### config.mk
export PLATFORM = ihp-sg13g2
export DESIGN_NAME = ps2_rx
export DESIGN_NICKNAME = d
export VERILOG_FILES = /design/src/rtl/ps2_rx.sv
export SDC_FILE = /design/constraint.sdc
export NUM_CORES = 1
export LEC_CHECK = 0
export BUFFER_PORTS_ARGS = -buffer_cell sg13g2_buf_2
export CORE_ASPECT_RATIO = 0.8
export CORE_UTILIZATION = 57
export CTS_BUF_LIST = sg13g2_buf_16
export DETAILED_ROUTE_END_ITERATION = 16
export MAX_ROUTING_LAYER = Metal4
export PLACE_DENSITY = 0.89
export SLEW_MARGIN = 20
export SYNTH_ARGS = -nofsm -noshare
export SYNTH_HDL_FRONTEND = slang
export SYNTH_SLANG_ARGS = --single-unit
### constraint.sdc
create_clock -name clk -period 1.81 [get_ports clk]
set_clock_uncertainty 0.1 [all_clocks]
set_input_delay 0.362 -clock clk [delete_from_list [all_inputs] [get_ports clk]]
set_output_delay 0.362 -clock clk [all_outputs]
set_load 0.02 [all_outputs]
### src/rtl/ps2_rx.sv
// PS/2 device-to-host receiver: synchronizes and filters the pad lines, deframes
// 11-bit frames, and queues good bytes in a 4-entry FIFO behind a valid/ready port.
module ps2_rx #(
  parameter int unsigned FILTER      = 8,
  parameter int unsigned TIMEOUT_CYC = 100000
) (
  input  logic       clk,
  input  logic       reset_n,
  input  logic       ps2_clk_in,
  input  logic       ps2_data_in,
  output logic       ps2_clk_oe,
  output logic [7:0] out_data,
  output logic       out_valid,
  input  logic       out_ready,
  input  logic       err_clr,
  output logic       err_parity,
  output logic       err_frame,
  output logic       err_overrun
);

  localparam int unsigned FW = $clog2(FILTER + 1);
  localparam int unsigned TW = $clog2(TIMEOUT_CYC + 1);

  typedef enum logic [1:0] {StIdle, StData, StParity, StStop} state_e;

  logic [1:0]    ck_sync_q, dt_sync_q;
  logic [FW-1:0] ck_cnt_q, ck_cnt_d, dt_cnt_q, dt_cnt_d;
  logic          ck_filt_q, ck_filt_d, dt_filt_q, dt_filt_d, ck_prev_q;
  logic          fall;

  state_e        state_q, state_d;
  logic [2:0]    bit_cnt_q, bit_cnt_d;
  logic [7:0]    shift_q, shift_d;
  logic          par_q, par_d;
  logic [TW-1:0] tmo_q, tmo_d;
  logic          push, set_par, set_frm;

  logic [7:0]    mem_q [4];
  logic [1:0]    wptr_q, wptr_d, rptr_q, rptr_d;
  logic [2:0]    count_q, count_d;
  logic          valid_q, valid_d, oe_q, oe_d;
  logic [7:0]    data_q, data_d;
  logic          err_par_q, err_par_d, err_frm_q, err_frm_d, err_ovr_q, err_ovr_d;
  logic          full, push_ok, pop;

  // Level only flips after FILTER consecutive samples disagree with it.
  always_comb begin
    ck_cnt_d  = '0;
    ck_filt_d = ck_filt_q;
    dt_cnt_d  = '0;
    dt_filt_d = dt_filt_q;
    if (ck_sync_q[1] != ck_filt_q) begin
      if (ck_cnt_q == FW'(FILTER - 1)) ck_filt_d = ck_sync_q[1];
      else                             ck_cnt_d  = ck_cnt_q + FW'(1);
    end
    if (dt_sync_q[1] != dt_filt_q) begin
      if (dt_cnt_q == FW'(FILTER - 1)) dt_filt_d = dt_sync_q[1];
      else                             dt_cnt_d  = dt_cnt_q + FW'(1);
    end
  end

  assign fall = ck_prev_q & ~ck_filt_q;

  always_comb begin
    state_d   = state_q;
    bit_cnt_d = bit_cnt_q;
    shift_d   = shift_q;
    par_d     = par_q;
    push      = 1'b0;
    set_par   = 1'b0;
    set_frm   = 1'b0;
    tmo_d     = (fall || state_q == StIdle) ? '0 : tmo_q + TW'(1);
    unique case (state_q)
      StIdle: if (fall && !dt_filt_q) begin
        state_d   = StData;
        bit_cnt_d = '0;
        shift_d   = '0;
      end
      StData: if (fall) begin
        shift_d[bit_cnt_q] = dt_filt_q;
        bit_cnt_d          = bit_cnt_q + 3'd1;
        if (bit_cnt_q == 3'd7) state_d = StParity;
      end
      StParity: if (fall) begin
        par_d   = dt_filt_q;
        state_d = StStop;
      end
      StStop: if (fall) begin
        state_d = StIdle;
        if (!(^{shift_q, par_q})) set_par = 1'b1;
        else if (!dt_filt_q)      set_frm = 1'b1;
        else                      push    = 1'b1;
      end
      default: state_d = StIdle;
    endcase
    if (state_q != StIdle && !fall && tmo_q == TW'(TIMEOUT_CYC - 1)) begin
      state_d = StIdle;
      set_frm = 1'b1;
    end
  end

  assign full    = (count_q == 3'd4);
  assign push_ok = push & ~full;
  assign pop     = valid_q & out_ready;

  always_comb begin
    wptr_d  = wptr_q + 2'(push_ok);
    rptr_d  = rptr_q + 2'(pop);
    count_d = count_q;
    if (push_ok && !pop)      count_d = count_q + 3'd1;
    else if (!push_ok && pop) count_d = count_q - 3'd1;
    // Gate on out_ready so a trailing ready cannot accept the next byte.
    valid_d = (count_q != 3'd0) && !out_ready;
    data_d  = valid_d ? mem_q[rptr_q] : data_q;
    oe_d    = oe_q;
    if (full && state_q == StIdle) oe_d = 1'b1;
    else if (!full)                oe_d = 1'b0;
    err_par_d = set_par | (err_par_q & ~err_clr);
    err_frm_d = set_frm | (err_frm_q & ~err_clr);
    err_ovr_d = (push & full) | (err_ovr_q & ~err_clr);
  end

  always_ff @(posedge clk) begin
    if (push_ok) mem_q[wptr_q] <= shift_q;
  end

  always_ff @(posedge clk or negedge reset_n) begin
    if (!reset_n) begin
      ck_sync_q <= 2'b11;
      dt_sync_q <= 2'b11;
      ck_cnt_q  <= '0;
      dt_cnt_q  <= '0;
      ck_filt_q <= 1'b1;
      dt_filt_q <= 1'b1;
      ck_prev_q <= 1'b1;
      state_q   <= StIdle;
      bit_cnt_q <= '0;
      shift_q   <= '0;
      par_q     <= 1'b0;
      tmo_q     <= '0;
      wptr_q    <= '0;
      rptr_q    <= '0;
      count_q   <= '0;
      valid_q   <= 1'b0;
      data_q    <= '0;
      oe_q      <= 1'b0;
      err_par_q <= 1'b0;
      err_frm_q <= 1'b0;
      err_ovr_q <= 1'b0;
    end else begin
      ck_sync_q <= {ck_sync_q[0], ps2_clk_in};
      dt_sync_q <= {dt_sync_q[0], ps2_data_in};
      ck_cnt_q  <= ck_cnt_d;
      dt_cnt_q  <= dt_cnt_d;
      ck_filt_q <= ck_filt_d;
      dt_filt_q <= dt_filt_d;
      ck_prev_q <= ck_filt_q;
      state_q   <= state_d;
      bit_cnt_q <= bit_cnt_d;
      shift_q   <= shift_d;
      par_q     <= par_d;
      tmo_q     <= tmo_d;
      wptr_q    <= wptr_d;
      rptr_q    <= rptr_d;
      count_q   <= count_d;
      valid_q   <= valid_d;
      data_q    <= data_d;
      oe_q      <= oe_d;
      err_par_q <= err_par_d;
      err_frm_q <= err_frm_d;
      err_ovr_q <= err_ovr_d;
    end
  end

  assign ps2_clk_oe  = oe_q;
  assign out_data    = data_q;
  assign out_valid   = valid_q;
  assign err_parity  = err_par_q;
  assign err_frame   = err_frm_q;
  assign err_overrun = err_ovr_q;

endmodule

# Yosys cells after proc, flatten, opt, wreduce, memory -nomap -nowiden
# Memories as Yosys holds them, arrays and structs flattened. A register that Yosys moved wholly into a read port is not among the register bits.
# Cells that the tools add are included.
[classes]
addsub = 8
magnitude_cmp = 2
n_eq_ne = 18
mux = 39
bitwise = 13
reduce_logical = 26
[ops]
columns = ["op", "n"]
rows = [
  ["17-bit by 1-bit adder with 17-bit output (second input constant)", 1],
  ["17-bit equality test (second input constant)", 1],
  ["1-bit 2-to-1 mux", 17],
  ["17-bit 2-to-1 mux", 1],
  ["4-bit 2-to-1 mux", 4],
  ["8-bit 2-to-1 mux", 2],
  ["8-bit one-hot mux with 2 select lines", 1],
  ["2-bit 2-to-1 mux", 6],
  ["3-bit 2-to-1 mux", 4],
  ["3-bit inequality test (second input constant)", 4],
  ["9-bit XOR reduction", 1],
  ["4-bit by 1-bit adder with 4-bit output (second input constant)", 2],
  ["8-bit bitwise mux", 1],
  ["4-bit by 3-bit equality test with 1-bit output (second input constant)", 2],
  ["1-bit logical AND", 8],
  ["2-bit one-hot mux with 4 select lines", 1],
  ["1-bit bitwise AND", 7],
  ["3-bit by 1-bit adder with 3-bit output (second input constant)", 2],
  ["3-bit equality test (second input constant)", 2],
  ["1-bit logical NOT", 6],
  ["3-bit one-hot mux with 2 select lines", 1],
  ["2-bit AND reduction", 3],
  ["2-bit nonzero test", 3],
  ["5-bit AND reduction", 1],
  ["other kinds (17)", 25],
]
[word_totals]
regBits = 58
ramBits = 32
elab_cells = 127
n_memories = 1
[memory_table]
columns = ["memory", "depth", "width", "rd", "rd_clocked_by_memory_dff", "wr", "line", "source"]
rows = [
  ["mem_q", 4, 8, 1, 1, 1, "38", "logic [7:0] mem_q [4];"],
]

# Logic depth before layout (Yosys ltp)
# Gate-level depths: netlist of the first run.
[logic_depth]
ltp_word = 9
ltp_mapped = 9

# Least setup slack after synthesis of the first run
# Ideal clock, no wire load.
[synth_timing]
path_type = "register -> register"
from = "register shift_q[3]"
to = "memory mem_q[2][0]"
setup_time_ns = 0.122
arrival_ns = 1.392
required_time_ns = 1.588
setup_slack_ns = 0.196
path_stages_with_launch = 8
path_buffers = 0
period_less_slack_ns = 1.614
path_cell_list = "dfrbpq_1 > xnor2_1 > xnor2_1 > xnor2_1 > xnor2_1 > nand2_2 > nor4_2 > mux2_1"
[synth_between]
elab_chain_len = 7
[synth_lines]
columns = ["item", "line", "source"]
rows = [
  ["start: declaration", "33", "logic [7:0] shift_q, shift_d;"],
  ["start signal: assignment", "160", "shift_q <= shift_d;"],
  ["9-bit XOR reduction", "90", "if (!(^{shift_q, par_q})) set_par = 1'b1;"],
  ["1-bit 2-to-1 mux", "90", ""],
  ["1-bit 2-to-1 mux", "88", "StStop: if (fall) begin"],
  ["1-bit 2-to-1 mux", "73", "unique case (state_q)"],
  ["1-bit bitwise AND", "103", "assign push_ok = push & ~full;"],
  ["1-bit 2-to-1 mux", "124", "if (push_ok) mem_q[wptr_q] <= shift_q;"],
  ["1-bit 2-to-1 mux (implied by the code)", "124", ""],
  ["end: declaration", "38", ""],
]
# No other way between the ends.

# Worst setup path in the final report of the first run
[layout_timing]
from = "register shift_q[7]"
to = "memory mem_q[2][6]"
# Same word-level chain as after synthesis.

==> impl_metrics.ini, run 1 <==
[floorplan]
row_count = 27
die_y_microns = 141
die_w_microns = 167
dieArea_sq_um = 23500
fp.coreArea_sq_um = 13400
taps = 0
pin_count = 19
initial_core_util_pct = 59.2

[grt]
grt_max_degree = 17
grt_pass1_wl_mm = 20.2
grt_util_metal4_pct = 0
grt-ovfl-total = 0
track_usage_pct = 10.6
grt_pass1_vias = 3033
grt_antenna_before_repair = 0
grt.metal3_usage_pct = 10.7
busiest_layer = Metal2
grt_util_metal2_pct = 21.1

[route]
wire_per_inst_microns = 27.0
vias = 2881
antenna_left = 0
dr.pass1.iters = 4
drc = 0
via_per_inst = 6.25
drt-initial-drc-count = 215
wirelength_mm = 12.4

[place]
port-buffer-count = 18
place.detailed.hpwl_mm = 8.63
place.gp.congestion = 0.562

[synthesis]
yosys_warnings = 1
syn_area_sq_um = 7950
syn_area_per_cell_sq_um = 21.7
synth_cell_types = 31
ys.flop_type = dfrbpq_1
netlist_instances = 366
seq_area_frac_synth_pct = 60.4
synth-seq-cells = 98

[timing]
finalCritPeriodShare_pct = 95.3
maxSlewHeadroom_pct = 84.8
drv_fanout = 1
whs_ps = 91.6
finalHoldViolCount = 0
drv_slew = 0
period_needed_ps = 1730
worstMarginPinSlew_ps = 382
setup_viol = 0
fmax_mhz = 580

[pwr]
p_leak_nw = 329
peakVddDrop_v = 0.00517
p_per_area_nw_per_um2 = 641

[setup_path]
path_class = flip-flop to flip-flop
cp-end-kind = flip-flop
slowest_stage = dfrbpq_1
cp_cell_sequence = xnor2_1 > xnor2_1 > xnor2_1 > xnor2_1 > nand2_2 > nor4_2 > buf_2 > mux2_1
slowest_delay_ps = 250
critical_path.most_common_cell = xnor2_1
arrival_ps = 1720
required_ps = 1800
crit_path_max_fanout = 8
cp-start-kind = flip-flop

[final_layout]
final_common_cell = dfrbpq_1
syn2layout_area_growth_pct = 16.9
antenna_cells = 0
fin_nets = 455
drive_gt1_share_pct = 10.4
final_cell_mix = dfrbpq_1 (98), nor2_1 (44), mux2_1 (40), o21ai_1 (34), tiehi (32)
final_util_pct = 69.2

[cts]
insertion_delay_ps = 210
cts_tree = built
clock_sinks = 98
clock_path_buffers = 2
numCtsBuffers = 17
htreeDepth = 4
clkSlewWorstSetupHoldPaths_ps = 20
cts_root_buffer = buf_16

[outcome]
failed_checks = fanout limit
status = finished, violations left

[job]
cap_viol_max_count = 0

[min_path]
hold_path.class = flip-flop to flip-flop
==> cells by family after synthesis <==
logic type,after synthesis,share of synthesized area (%)
buf+inv,27,2.28
simple gates,112,12.1
compound gates,40,4.66
flops,98,60.4
mux,51,13.7
other cells,1,0.0913
xor+xnor,37,6.75
==> final timing paths <==
kind / slack, ps / to / cells after the start / startpoint
min: 90 / dt_sync_q[1] / 0 / dt_sync_q[0]
max in group asynchronous: 880 / tmo_q[1] / 3 / reset_n
max reg2reg: 80 / mem_q[2][6] / 8 / shift_q[7]
min reg2reg: 90 / dt_sync_q[1] / 0 / dt_sync_q[0]
max: 80 / mem_q[2][6] / 8 / shift_q[7]
min in group asynchronous: 290 / shift_q[6] / 1 / reset_n
==> repair_timing <==
item | 4_1_cts | 5_1_grt
gates resized for setup | 0 | 3
setup buffers | 0 | 1
endpoints found under the hold margin | 0 | 0
endpoints found under the setup margin | 0 | 20
hold buffers | 0 | 0
==> cell type report <==
type	count	area, sq um
tie cells	32	232
clock inverters	14	76.2
clock buffers	17	771
repair buffers	45	368
multi-input cells	240	2960
inverters	15	81.6
fillers	545	4130
flip-flops and latches	98	4800
==> critical path: cells and delay by family (launching register included) <==
| family | cells | cell delay, ps |
|---|---|---|
| flops | 1 | 250 |
| xor+xnor | 4 | 580 |
| buf+inv | 1 | 210 |
| mux | 1 | 200 |
| simple gates | 2 | 260 |
==> flip-flops by register name, indices dropped and copies added (netlist names), 2 cells and up <==
register   flops
mem_q         32
tmo_q         17
out_data       8
shift_q        8
ck_cnt_q       4
dt_cnt_q       4
bit_cnt_q      3
count_q        3
ck_sync_q      2
dt_sync_q      2
rptr_q         2
state_q        2
wptr_q         2
==> report_power, final <==
| group | switching (mW) | total (mW) | internal, mW |
|---|---|---|---|
| clock | 0.653 | 2.03 | 1.38 |
| combinational | 0.304 | 0.655 | 0.352 |
| sequential | 0.105 | 3.27 | 3.17 |
==> routing by layer <==
layer / wire [microns] / vias up
Metal1: - / 1495
Metal2: 7210 / 1329
Metal3: 4980 / 57
Metal4: 245 / 0
Metal5: 0 / -
==> stage by stage <==
stage	setup WS, ps	instance area, sq um	power [mW]	cells	setup TNS [ps]
after floorplan	196	8180	3.79	397	0
after global placement	161	8440	3.90	429	0
after detailed placement	80.8	8440	3.94	429	0
after global routing	-37.4	9290	6.14	461	-158
final	84.4	9290	5.96	461	0
after CTS	85.5	9280	5.98	460	0
==> synthesized netlist by cell type (8+ instances only) <==
master / number / area, sq um
nand2_1: 18 / 131
buf_1: 8 / 58.1
mux4_1: 8 / 305
xnor2_1: 26 / 377
nor2_1: 44 / 319
nand3_1: 10 / 90.7
inv_1: 15 / 81.6
nand2b_1: 9 / 81.6
o21ai_1: 34 / 308
mux2_1: 40 / 726
xor2_1: 11 / 160
dfrbpq_1: 98 / 4800
(Power assumes the default switching activity.)
==> run 2, diff against run 1 <==
SETUP_SLACK_MARGIN = 0.5   (was default)
==> impl_metrics.ini, run 2 (synthesis gave the netlist of run 1 again) <==
[pwr]
peakVddDrop_v = 0.00680
p_leak_nw = 302
power_mw = 6.02
p_per_area_nw_per_um2 = 599

[route]
drt-initial-drc-count = 234
wire_per_inst_microns = 26.5
antenna_left = 0
vias = 3237
via_per_inst = 6.11
dr.pass1.iters = 4
drc = 0
wirelength_mm = 14.1

[floorplan]
die_w_microns = 167
dieArea_sq_um = 23500
initial_core_util_pct = 59.2
row_count = 27
die_y_microns = 141
pin_count = 19
taps = 0
fp.coreArea_sq_um = 13400

[final_layout]
fin_cells = 530
final_common_cell = dfrbpq_1
largest_reg_flops = 32
antenna_cells = 0
fill_cells = 467
final_cell_mix = dfrbpq_1 (84), buf_1 (72), nor2_1 (42), mux2_1 (40), o21ai_1 (34)
fin_nets = 524
largest_register = mem_q
drive_gt1_share_pct = 17.4
reg_top3 = mem_q: 32 flops, tmo_q: 17 flops
syn2layout_area_growth_pct = 26.4

[cts]
numCtsBuffers = 17
cts_hold_buf = 0
cts_root_buffer = buf_16
clkSlewWorstSetupHoldPaths_ps = 30
cts_tree = built
insertion_delay_ps = 220
htreeDepth = 4
clock_path_buffers = 2
clock_sinks = 98

[min_path]
hold_path.class = flip-flop to flip-flop

[grt]
track_usage_pct = 10.9
grt_pass1_vias = 3142
grt_max_degree = 17
grt_pass1_wl_mm = 20.7
grt-ovfl-total = 0
grt_antenna_before_repair = 0

[setup_path]
cp-end-kind = flip-flop
cp-start-kind = flip-flop
path_class = flip-flop to flip-flop
arrival_ps = 1660
required_ps = 1800
crit_path_max_fanout = 8

[place]
place.gp.congestion = 0.555
place_inst = 427
port-buffer-count = 18
place.detailed.hpwl_mm = 8.14

[timing]
drv_slew = 0
fmax_mhz = 601
drv_fanout = 1
maxSlewHeadroom_pct = 89.7
tns_ps = 0
period_needed_ps = 1660
setup_viol = 0
worstMarginPinSlew_ps = 258
rsz0062_at_grt = true
finalHoldViolCount = 0
finalCritPeriodShare_pct = 91.9

[outcome]
failed_checks = fanout limit
status = finished, violations left

[job]
cap_viol_max_count = 0
## run 2: repair_timing
item | 4_1_cts | 5_1_grt
setup buffers | 40 | 32
pin swaps | 20 | 13
setup endpoints to repair | 42 | 62
gates resized for setup | 22 | 23
## run 2: worst paths after layout
path / endpoint / slack [ps] / from / depth (start not counted)
setup / recovery: mem_q[2][7] / 150 / shift_q[4] / 9
hold / removal: dt_sync_q[1] / 90 / dt_sync_q[0] / 0
setup reg to reg: mem_q[2][7] / 150 / shift_q[4] / 9
hold reg to reg: dt_sync_q[1] / 90 / dt_sync_q[0] / 0
max in group asynchronous: shift_q[6] / 850 / reset_n / 3
min in group asynchronous: ck_cnt_q[2] / 270 / reset_n / 1
## run 2: layout make-up
cell class,count,area [sq um],area share [%]
Tie cell,32,232,2.31
Timing Repair Buffer,114,1060,10.5
Clock buffer,17,771,7.67
Multi-Input combinational cell,240,3000,29.9
Inverter,15,81.6,0.813
Clock inverter,14,76.2,0.758
Sequential cell,98,4830,48.0
## run 2: worst max-delay path, stage by stage (launching register included)
cell	delay, ps
dfrbpq_2	190
xnor2_1	90
xnor2_1	120
xnor2_1	180
xnor2_1	180
nand2_2	100
buf_2	90
nor4_2	160
buf_8	150
mux2_1	170
## run 2: routing by layer
| metal | global-route usage (%) | vias up | wire, microns |
|---|---|---|---|
| Metal1 | - | 1623 | - |
| Metal2 | 21.4 | 1475 | 7640 |
| Metal3 | 11.1 | 139 | 5510 |
| Metal4 | 0.120 | 0 | 907 |
| Metal5 | - | - | 0 |
## run 2: stage by stage
stage	util, %	area, sq um	hold slack [ps]	setup slack (ps)
floorplan	-	8220	83.6	203
global placement	62.8	8430	83.9	226
detailed placement	62.8	8430	86.1	157
CTS	72.1	9680	92.7	329
global route	74.9	10000	99.9	39.6
finish	74.9	10000	92.7	146
## run 2: report_power, final
group,switching (mW),internal [mW]
combinational,0.325,0.380
clock,0.664,1.38
sequential,0.0997,3.17
